--- src/rtl/sincronizador_filtro.sv ---
// sincronizador_filtro
// Multi-channel conditioner for asynchronous external lines (sensors,
// end-stop switches, push-buttons). Each channel passes through an
// N_ESTAGIOS flop synchroniser, then a counter-based debounce filter that
// only accepts a new level after it has persisted DEBOUNCE_CICLOS
// consecutive clocks, and finally produces registered rise/fall pulses
// coincident with the accepted level change.
//
// Ports:
//   clk        system clock, all logic on its rising edge
//   rst        asynchronous, active-high reset
//   signal_in  raw asynchronous inputs, one bit per channel
//   signal_out synchronised, debounced level (registered)
//   rise_pulse one-cycle pulse on each accepted 0->1 of signal_out
//   fall_pulse one-cycle pulse on each accepted 1->0 of signal_out
module sincronizador_filtro #(
  parameter int                  N_CANAIS        = 4,
  parameter int                  N_ESTAGIOS      = 2,
  parameter int                  DEBOUNCE_CICLOS = 4,
  parameter logic [N_CANAIS-1:0] VALOR_RESET     = {N_CANAIS{1'b0}}
) (
  input  logic                clk,
  input  logic                rst,
  input  logic [N_CANAIS-1:0] signal_in,
  output logic [N_CANAIS-1:0] signal_out,
  output logic [N_CANAIS-1:0] rise_pulse,
  output logic [N_CANAIS-1:0] fall_pulse
);

  localparam int CNT_W = (DEBOUNCE_CICLOS > 1) ? $clog2(DEBOUNCE_CICLOS) : 1;
  localparam logic [CNT_W-1:0] CNT_MAX = CNT_W'(DEBOUNCE_CICLOS - 1);
  localparam logic [CNT_W-1:0] CNT_ONE = CNT_W'(1);

  generate
    if (N_ESTAGIOS < 2) begin : g_err_estagios
      $error("sincronizador_filtro: N_ESTAGIOS must be >= 2");
    end
    if (DEBOUNCE_CICLOS < 1) begin : g_err_debounce
      $error("sincronizador_filtro: DEBOUNCE_CICLOS must be >= 1");
    end
  endgenerate

  for (genvar c = 0; c < N_CANAIS; c++) begin : g_canal
    logic [N_ESTAGIOS-1:0] chain;
    logic [CNT_W-1:0]      cnt;
    logic                  sync;
    logic                  level;
    logic                  rise;
    logic                  fall;
    logic                  differs;
    logic                  accept;

    // Oldest flop of the chain is the only one safe to use downstream.
    assign sync    = chain[N_ESTAGIOS-1];
    assign differs = (sync != level);
    // cnt reaching CNT_MAX while still different means the new level has
    // been seen for DEBOUNCE_CICLOS consecutive edges, this one included.
    assign accept  = differs && (cnt == CNT_MAX);

    always_ff @(posedge clk or posedge rst) begin
      if (rst) begin
        chain <= {N_ESTAGIOS{VALOR_RESET[c]}};
        cnt   <= '0;
        level <= VALOR_RESET[c];
        rise  <= 1'b0;
        fall  <= 1'b0;
      end else begin
        // Synchroniser stage: shift the raw input in at bit 0.
        chain <= {chain[N_ESTAGIOS-2:0], signal_in[c]};

        // Debounce stage: any return to the current level drops the count,
        // so partial credit is never kept; acceptance also clears it,
        // which keeps the counter from ever wrapping.
        if (!differs || accept) begin
          cnt <= '0;
        end else begin
          cnt <= cnt + CNT_ONE;
        end

        if (accept) begin
          level <= sync;
        end

        // Edge stage: pulses are registered with the level update so they
        // line up with the new signal_out value and last one cycle.
        rise <= accept &&  sync;
        fall <= accept && !sync;
      end
    end

    assign signal_out[c] = level;
    assign rise_pulse[c] = rise;
    assign fall_pulse[c] = fall;
  end

endmodule
--- config.mk ---
export PLATFORM = ihp-sg13g2
export DESIGN_NAME = sincronizador_filtro
export DESIGN_NICKNAME = d
export VERILOG_FILES = /design/src/rtl/sincronizador_filtro.sv
export SDC_FILE = /design/constraint.sdc
export NUM_CORES = 1
export LEC_CHECK = 0
export BUFFER_PORTS_ARGS = -buffer_cell sg13g2_buf_4
export CORE_AREA = 18 18 88 91
export DETAILED_ROUTE_END_ITERATION = 16
export DIE_AREA = 0 0 106 109
export GPL_TIMING_DRIVEN = 0
export SYNTH_ARGS = -nofsm -noshare
export SYNTH_HDL_FRONTEND = slang
export SYNTH_SLANG_ARGS = --single-unit
export TNS_END_PERCENT = 100
--- constraint.sdc ---
create_clock -name clk -period 1.9 [get_ports clk]
set_clock_uncertainty 0.15 [all_clocks]
set_input_delay 0.095 -clock clk [delete_from_list [all_inputs] [get_ports clk]]
set_output_delay 0.095 -clock clk [all_outputs]
set_load 0.02 [all_outputs]
# Yosys cells after proc, flatten, opt, wreduce, memory -nomap -nowiden
# Index checks and enable logic that the tools add are counted.
op_classes:
  add_sub_neg: 4
  eq_ne: 8
  muxes: 4
  n_reduce_logical: 24
op_table:
  columns: ["cell", "count"]
  rows:
  - ["$logic_and 1x1->1", 12]
  - ["$add 2x1->2 const B", 4]
  - ["$eq 2x2->1 const B", 4]
  - ["$logic_not 1->1", 8]
  - ["$mux 2", 4]
  - ["$logic_or 1x1->1", 4]
  - ["$ne 1x1->1", 4]
word_totals:
  reg_bits: 28
  input_bits: 6
  out_inout_bits: 12
  wordCells: 60

# Depth between registers and ports, before layout
# Gate-level depths: netlist of run 1.
logic_depth:
  ltp_word: 4
  depth_mapped: 2
  mapped_depth_nobuf: 2

# Worst setup path before layout of run 1
# Ideal clock, no wire load.
synth_timing:
  kind: "reg2reg"
  startpoint: "register g_canal[3].cnt[0]"
  endpoint: "register g_canal[3].level"
  setup_time_ps: 118
  t_arrival_ps: 387
  required_ps: 1632
  path_slack_ps: 1245
  path_stages_with_launch: 3
  path_buffers: 0
  period_less_slack_ps: 655
  cell_sequence: "dfrbpq_1 > nand2_2 > mux2_1"
synth_via:
  elab_chain_len: 2
synth_lines:
  columns: ["element", "line_no", "text"]
  rows:
  - ["start: declaration", "45", "logic [CNT_W-1:0] cnt;"]
  - ["start signal: assignment", "77", "cnt <= cnt + CNT_ONE;"]
  - ["$eq 2x2->1", "58", "assign accept = differs && (cnt == CNT_MAX);"]
  - ["$logic_and 1x1->1", "58", null]
  - ["end signal: assignment", "64", "level <= VALOR_RESET[c];"]
  - ["end signal: assignment", "81", "level <= sync;"]
  - ["end: declaration", "47", "logic level;"]
# No other way between the ends.
# A chain may end at the register's enable or synchronous reset.

# Final worst setup path of run 1
layout_timing:
  startpoint: "register g_canal[3].level"
  endpoint: "output port signal_out[3]"
layout_rtl:
  columns: ["element", "line_no", "text"]
  rows:
  - ["end: declaration", "25", "output logic [N_CANAIS-1:0] signal_out,"]
# No word-level cell between the ends.

==> flow_metrics.tcl, run 1 <==
set metrics [dict create \
    final_util 0.458 \
    hold_buffers 4 \
    antenna_found_initial 0 \
    dp_hpwl_mm 1.62 \
    clkLatencyLatePin_ps 190 \
    worstSetupPathType "reg -> out" \
    first_pass_iters 4 \
    synth.net_count 87 \
    syn-mean-instance-area_um2 23.1 \
    worstMarginPinSlew_ps 222 \
    fill_cells 287 \
    grt-ovfl-total 0 \
    drtIter0Drc 13 \
    p_leak_nw 183 \
    combPwrFrac 0.176 \
    cp.required_ps 1650 \
    tritoncts "built" \
    critical_path.max_fanout 5 \
    cts_buffers 5 \
    period_minus_slack_ps 864 \
    yosysSeqAreaShare 0.733 \
    hold_viol 0 \
    seqPwrFrac 0.688 \
    via_per_inst 4.85 \
    cts-root-buf "buf_4" \
    routedWlPerCell_um 18.7 \
    multiInputGateArea_um2 363 \
    fin_nets 120 \
    sw_frac_of_total 0.194 \
    postCtsSetupRepairBufs 0 \
    synthTopCellsByArea "dfrbpq_1, xnor2_1, buf_1" \
    slew_violations 0 \
    tap_cells 0 \
    synthTopCellsByCount "dfrbpq_1, buf_1, inv_1" \
    num_vias 543 \
    grt_use_total 0.0287 \
    synthFlopType "dfrbpq_1" \
    rows 19 \
    yosysTopAreaCell "dfrbpq_1" \
    grt_setup_unrepaired "no" \
    synth_top_area_frac 0.733 \
    h-tree-depth 2 \
    initial_core_util 0.374 \
    first_global_vias 606 \
    core-area_um2 5000 \
    gp_congestion 0.464 \
    powerDensity_nw_per_um2 660 \
    synth_seq_cells 28 \
    clock_path_buffers 2 \
    port_buffers 17 \
    r2r_slack_ps 1200 \
    post-route-period-util 0.455 \
    area_growth_pct 22.5 \
    synth.most_common_cell "dfrbpq_1" \
    switching_power_w 0.000293 \
    vdd_ir_drop_max_mv 5.81 \
    clkSinkCount 28 \
    critPathLaunchType "flop" \
    drc_errors 0 \
    relSlewSlack 0.912 \
    die_w_um 106 \
    die_area_um2 11600 \
    fmax_ghz 1.16 \
    die_y_um 109 \
    setup_tns_ps 0 \
    drv_fanout 0 \
    cell_internal_pwr_w 0.00122 \
    grt_max_degree 9 \
    power_frac_clock 0.136 \
    ant_nets 0 \
    finalSetupViolCount 0 \
    yosysWarnings 1 \
    cts_resized 0 \
    end_kind "output port" \
    syn-cell-area_um2 1870 \
    io_pins 18 \
    drive_gt1_frac 0.232 \
    n_antenna_cell 0 \
    clk_pin_slew_worst_paths_ps 50 \
    hold_class "reg -> reg" \
    maxCapViolations 0 \
    synth_cells 81 \
    seqCellArea_um2 1370 \
    outcome "complete, no violations" \
    grt_pass1_wl_mm 3.52 \
    worstPathArrival_ps 620 \
    wl_mm 2.10 \
    ys_types 8 \
]
critical path: stages (launching register included):
cell and delay [ps]:
dfrbpq_1 240, buf_1 100, buf_4 100
sequential cells by signal, indices dropped and copies added (netlist names):
name / cells
g_canal.rise: 4
g_canal.chain: 8
g_canal.cnt: 8
g_canal.fall: 4
g_canal.level: 4
cells by family (layout without fill, tap and decap cells):
logic type,count (synthesis),count (layout),synth area share
flops,28,28,0.733
buf+inv,21,52,0.0727
simple gates,20,20,0.0931
xor+xnor,8,8,0.0621
mux,4,4,0.0388
per-layer routing:
metal | global-route usage | wire, um | up-vias
Metal3 | 0.0452 | 845 | 2
Metal5 | 0 | 0 | -
Metal1 | - | - | 328
Metal4 | 0 | 14 | 0
Metal2 | 0.0724 | 1240 | 213
final cells by class:
cell class	count	share of cell area
buffer	12	0.0380
clock buffer	5	0.0317
inverter	9	0.0214
multi-input combinational	32	0.158
sequential	28	0.599
timing repair buffer	26	0.152
through the flow:
stage	total power (W)	cells	area, um^2	hold slack (ps)	worst slack (ps)
6_report	0.00151	112	2290	46.0	1040
5_1_grt	0.00158	112	2290	49.4	969
4_1_cts	0.00153	112	2290	45.1	1020
3_5_place_dp	0.00132	103	2150	35.3	1050
3_3_place_gp	0.00131	98	2120	35.8	746
2_1_floorplan	0.00121	81	1870	-22.8	964
cell usage in the layout (no fill, tap or decap):
cell type and instances:
nand2_2 4, xnor2_1 8, inv_1 9, buf_1 17, dfrbpq_1 28, nor2_1 8, buf_4 22, nor3_1 8
dlygate4sd3_1 4, mux2_1 4
power groups by stage:
| stage | sequential, W | clock, W | combinational, W |
|---|---|---|---|
| finish | 0.00104 | 0.000205 | 0.000267 |
| floorplan | 0.00104 | 0 | 0.000177 |
| CTS | 0.00104 | 0.000214 | 0.000275 |
| detailed placement | 0.00106 | 0 | 0.000267 |
| global placement | 0.00105 | 0 | 0.000259 |
| global route | 0.00105 | 0.000233 | 0.000297 |
worst paths after layout:
path	to	depth (start not counted)	startpoint
max	signal_out[3]	2	g_canal[3].level
min	g_canal[0].chain[1]	0	g_canal[0].chain[0]
max reg2reg	g_canal[2].level	2	g_canal[2].cnt[0]
min reg2reg	g_canal[0].chain[1]	0	g_canal[0].chain[0]
max in group asynchronous	g_canal[0].cnt[1]	4	rst
min in group asynchronous	g_canal[0].fall	4	rst
Power figures use the tool's default switching activity.
==> inputs of run 2 (changes only) <==
- clock period: 1.9 -> 0.8 ns (I/O delays scaled with it)
==> flow_metrics.tcl, run 2 (synthesized netlist as in run 1, its figures left out) <==
set metrics [dict create \
    clkSinkCount 28 \
    tap_cells 0 \
    clkLatencyLatePin_ps 190 \
    fill_cells 297 \
    cts-root-buf "buf_4" \
    first_pass_iters 4 \
    hold_class "reg -> reg" \
    setup_tns_ps 0 \
    drv_fanout 0 \
    grt_setup_unrepaired "no" \
    ant_nets 0 \
    end_kind "output port" \
    finalSetupViolCount 0 \
    crit_end "signal_out[0]" \
    maxCapViolations 0 \
    num_vias 594 \
    final_cell_mix "dfrbpq_1, buf_4, buf_1" \
    io_pins 18 \
    dp_hpwl_mm 1.59 \
    worstSetupPathType "reg -> out" \
    post-route-period-util 0.952 \
    r2r-end "g_canal[1].cnt[1]" \
    powerDensity_nw_per_um2 1580 \
    r2r_cells 3 \
    initial_core_util 0.374 \
    fmax_ghz 1.31 \
    antenna_found_initial 0 \
    clk_pin_slew_worst_paths_ps 50 \
    core-area_um2 5000 \
    routedWlPerCell_um 19.2 \
    clock_path_buffers 2 \
    worstMarginPinSlew_ps 211 \
    n_antenna_cell 0 \
    grt-ovfl-total 0 \
    outcome "complete, no violations" \
    h-tree-depth 2 \
    grt_pass1_wl_mm 3.58 \
    r2r_start "g_canal[1].level" \
    gr-usage-metal4 0 \
    period_minus_slack_ps 762 \
    tritoncts "built" \
    first_global_vias 598 \
    drc_errors 0 \
    grtUsagemetal3 0.0487 \
    grt_max_degree 9 \
    drive_gt1_frac 0.276 \
    r2r_slack_ps 50 \
    die_area_um2 11600 \
    fin_nets 124 \
    gp_congestion 0.471 \
    drtIter0Drc 34 \
    die_y_um 109 \
    wl_mm 2.23 \
    critical_path.max_fanout 5 \
    p_leak_nw 179 \
    worstPathArrival_ps 570 \
    stdcell_count 116 \
    port_buffers 17 \
    place_inst 103 \
    relSlewSlack 0.916 \
    final_common_cell "dfrbpq_1" \
    via_per_inst 5.12 \
    cp.required_ps 610 \
    area_growth_pct 24.9 \
    critPathLaunchType "flop" \
    rows 19 \
    cp-startpoint "g_canal[0].level" \
    slew_violations 0 \
    vdd_ir_drop_max_mv 9.74 \
    cts_buffers 5 \
    grtUsagemetal2 0.0768 \
    whs_ps 46.6 \
    die_w_um 106 \
    grt_use_total 0.0307 \
    grt-busiest-layer "Metal2" \
    hold_viol 0 \
    top_regs "g_canal.chain (8), g_canal.cnt (8)" \
]
run 2: cell types whose count changed in the layout (fill, tap and decap cells not counted):
cell,before,now
buf_4,22,23
buf_1,17,20
inv_2,0,1
dfrbpq_2,0,4
inv_1,9,8
dfrbpq_1,28,24
run 2: through the flow:
stage / instance area [um^2] / power, W / util / setup WS, ps
5_1_grt: 2340 / 0.00387 / 0.468 / 2.02
6_report: 2340 / 0.00370 / 0.468 / 38.2
3_3_place_gp: 2120 / 0.00310 / 0.424 / 47.5
4_1_cts: 2300 / 0.00368 / 0.460 / 14.1
2_1_floorplan: 1870 / 0.00288 / - / 145
3_5_place_dp: 2160 / 0.00314 / 0.431 / 18.3
run 2: worst min path at each step:
stage	from	to	cells after the start
final	g_canal[1].chain[0]	g_canal[1].chain[1]	0
after global routing	g_canal[1].chain[0]	g_canal[1].chain[1]	0
after detailed placement	signal_in[3]	g_canal[3].chain[0]	1
after floorplan	signal_in[0]	g_canal[0].chain[0]	0
after global placement	signal_in[3]	g_canal[3].chain[0]	1
after CTS	g_canal[1].chain[0]	g_canal[1].chain[1]	0
run 2: cell type report:
type / count / area, um^2 / share of cell area
Timing Repair Buffer: 30 / 385 / 0.165
Multi-Input combinational cell: 32 / 363 / 0.155
Clock buffer: 5 / 72.6 / 0.0311
Inverter: 9 / 50.8 / 0.0217
Sequential cell: 28 / 1380 / 0.590
Buffer: 12 / 87.1 / 0.0373
run 2: critical path, cell delays in order, from the launching register on:
cell and delay (ps):
dfrbpq_2 210, buf_1 70, buf_4 90
run 2: repair_timing:
item | CTS | global route
setup buffers | 0 | 4
gates resized for setup | 4 | 0
endpoints found under the setup margin | 4 | 3
hold buffers | 4 | 0
hold endpoints to repair | 4 | 0
run 2: report_power, final:
group / internal [W] / switching (W)
clock: 0.000231 / 0.000269
combinational: 0.000414 / 0.000329
sequential: 0.00232 / 0.000141
total: 0.00296 / 0.000738
run 2: routing by layer:
metal	share of wire	wire [um]
Metal5	0	0
Metal4	0.0058	13
Metal3	0.40	885
Metal2	0.60	1330
==> inputs of run 3 (changes only) <==
- PLACE_DENSITY: not set -> 0.62
==> flow_metrics.tcl, run 3 (synthesized netlist as in run 1, its figures left out) <==
set metrics [dict create \
    slew_violations 0 \
    tritoncts "built" \
    outcome "complete, no violations" \
    clock_path_buffers 2 \
    placed_cell_area_um2 2160 \
    fill_cells 279 \
    worstPathArrival_ps 570 \
    drv_fanout 0 \
    port_buffers 17 \
    h-tree-depth 2 \
    cp.required_ps 610 \
    area_growth_pct 25.5 \
    fin_nets 124 \
    cp_num_buf_inv 2 \
    critPathLaunchType "flop" \
    crit_cells 2 \
    stdcell_count 116 \
    final_common_cell "dfrbpq_1" \
    maxCapViolations 0 \
    drive_gt1_frac 0.284 \
    crit_family "flip-flops" \
    end_kind "output port" \
    clkSinkCount 28 \
    drtIter0Drc 24 \
    drc_errors 0 \
    slowest_stage "dfrbpq_2" \
    p_leak_nw 183 \
    relSlewSlack 0.913 \
    route.metal3.wl_um 927 \
    period_minus_slack_ps 761 \
    via_per_inst 4.90 \
    path_cells "buf_1 > buf_4" \
    tap_cells 0 \
    place_inst 103 \
    routedWlPerCell_um 18.1 \
    grt_use_total 0.0298 \
    post-route-period-util 0.952 \
    grt_setup_unrepaired "no" \
    worstSetupPathType "reg -> out" \
    die_w_um 106 \
    holdPathStages 0 \
    cts_buffers 5 \
    grt_pass1_wl_mm 3.66 \
    dp_hpwl_mm 1.57 \
    wl_mm 2.10 \
    antenna_found_initial 0 \
    hold_class "reg -> reg" \
    initial_core_util 0.374 \
    routed-wl-metal4_um 8 \
    hold_viol 0 \
    ant_nets 0 \
    grt-ovfl-total 0 \
    num_vias 568 \
    worstMarginPinSlew_ps 218 \
    gp_congestion 0.478 \
    vdd_ir_drop_max_mv 9.28 \
    max_stage_delay_ps 210 \
    grt_max_degree 9 \
    fmax_ghz 1.31 \
    n_antenna_cell 0 \
    final_cell_mix "dfrbpq_1, buf_4, buf_1" \
    die_y_um 109 \
    setup_tns_ps 0 \
    io_pins 18 \
    powerDensity_nw_per_um2 1580 \
    first_global_vias 633 \
    top_regs "g_canal.chain (8), g_canal.cnt (8)" \
    clk_pin_slew_worst_paths_ps 50 \
    rows 19 \
    whs_ps 46.9 \
    clkLatencyLatePin_ps 190 \
    metal2_length_mm 1.16 \
    die_area_um2 11600 \
    r2r_cells 3 \
    finalSetupViolCount 0 \
    core-area_um2 5000 \
    final_area_um2 2350 \
    critical_path.max_fanout 5 \
    cts-root-buf "buf_4" \
    first_pass_iters 2 \
]
## run 3: cell types whose count changed in the layout (fill, tap and decap cells not counted)
| cell | previous run | this run |
|---|---|---|
| buf_1 | 20 | 19 |
| buf_2 | 0 | 1 |
| buf_4 | 23 | 22 |
| buf_8 | 0 | 1 |
## run 3: per-stage QoR
step | util | setup slack [ps] | power [W]
after floorplan | - | 145 | 0.00288
after global placement | 0.424 | 40.8 | 0.00310
after detailed placement | 0.431 | 10.2 | 0.00313
after CTS | 0.460 | 6.98 | 0.00366
after global routing | 0.470 | 3.85 | 0.00389
final | 0.470 | 38.7 | 0.00370
## run 3: timing repair
item | CTS | global route
endpoints found under the hold margin | 4 | 0
hold buffers | 4 | 0
cloned | 0 | 0
setup buffers | 0 | 4
resized for setup | 4 | 0
endpoints found under the setup margin | 4 | 3
## run 3: cell type report
class | count | area, um^2 | area share
sequential | 28 | 1380 | 0.587
clock buffer | 5 | 72.6 | 0.0309
timing repair buffer | 30 | 396 | 0.168
multi-input combinational | 32 | 363 | 0.155
inverter | 9 | 50.8 | 0.0216
buffer | 12 | 87.1 | 0.0371
## run 3: path summary, 6_finish.rpt
path / startpoint / endpoint / slack, ps
worst max register to register: g_canal[2].level / g_canal[2].cnt[1] / 80
worst max-delay path: g_canal[0].level / signal_out[0] / 40
max in group asynchronous: rst / g_canal[3].fall / 230
worst min register to register: g_canal[2].chain[0] / g_canal[2].chain[1] / 50
worst min-delay path: g_canal[2].chain[0] / g_canal[2].chain[1] / 50
min in group asynchronous: rst / g_canal[0].level / 180
## run 3: routing by layer
layer | vias to the layer above | global-route usage | part of all wire
Metal5 | - | 0 | 0
Metal3 | 2 | 0.0503 | 0.44
Metal2 | 232 | 0.0707 | 0.55
Metal4 | 0 | 0 | 0.0038
Metal1 | 334 | - | -
## run 3: worst register-to-register path, stage delays in order (launching register included)
cell      delay (ps)
dfrbpq_2         190
buf_2             90
xnor2_1          110
nor2_1            70
## run 3: report_power, final
group,total (W),switching [W],internal (W)
clock network,0.000488,0.000257,0.000231
registers,0.00246,0.000143,0.00232
logic,0.000755,0.000314,0.000442
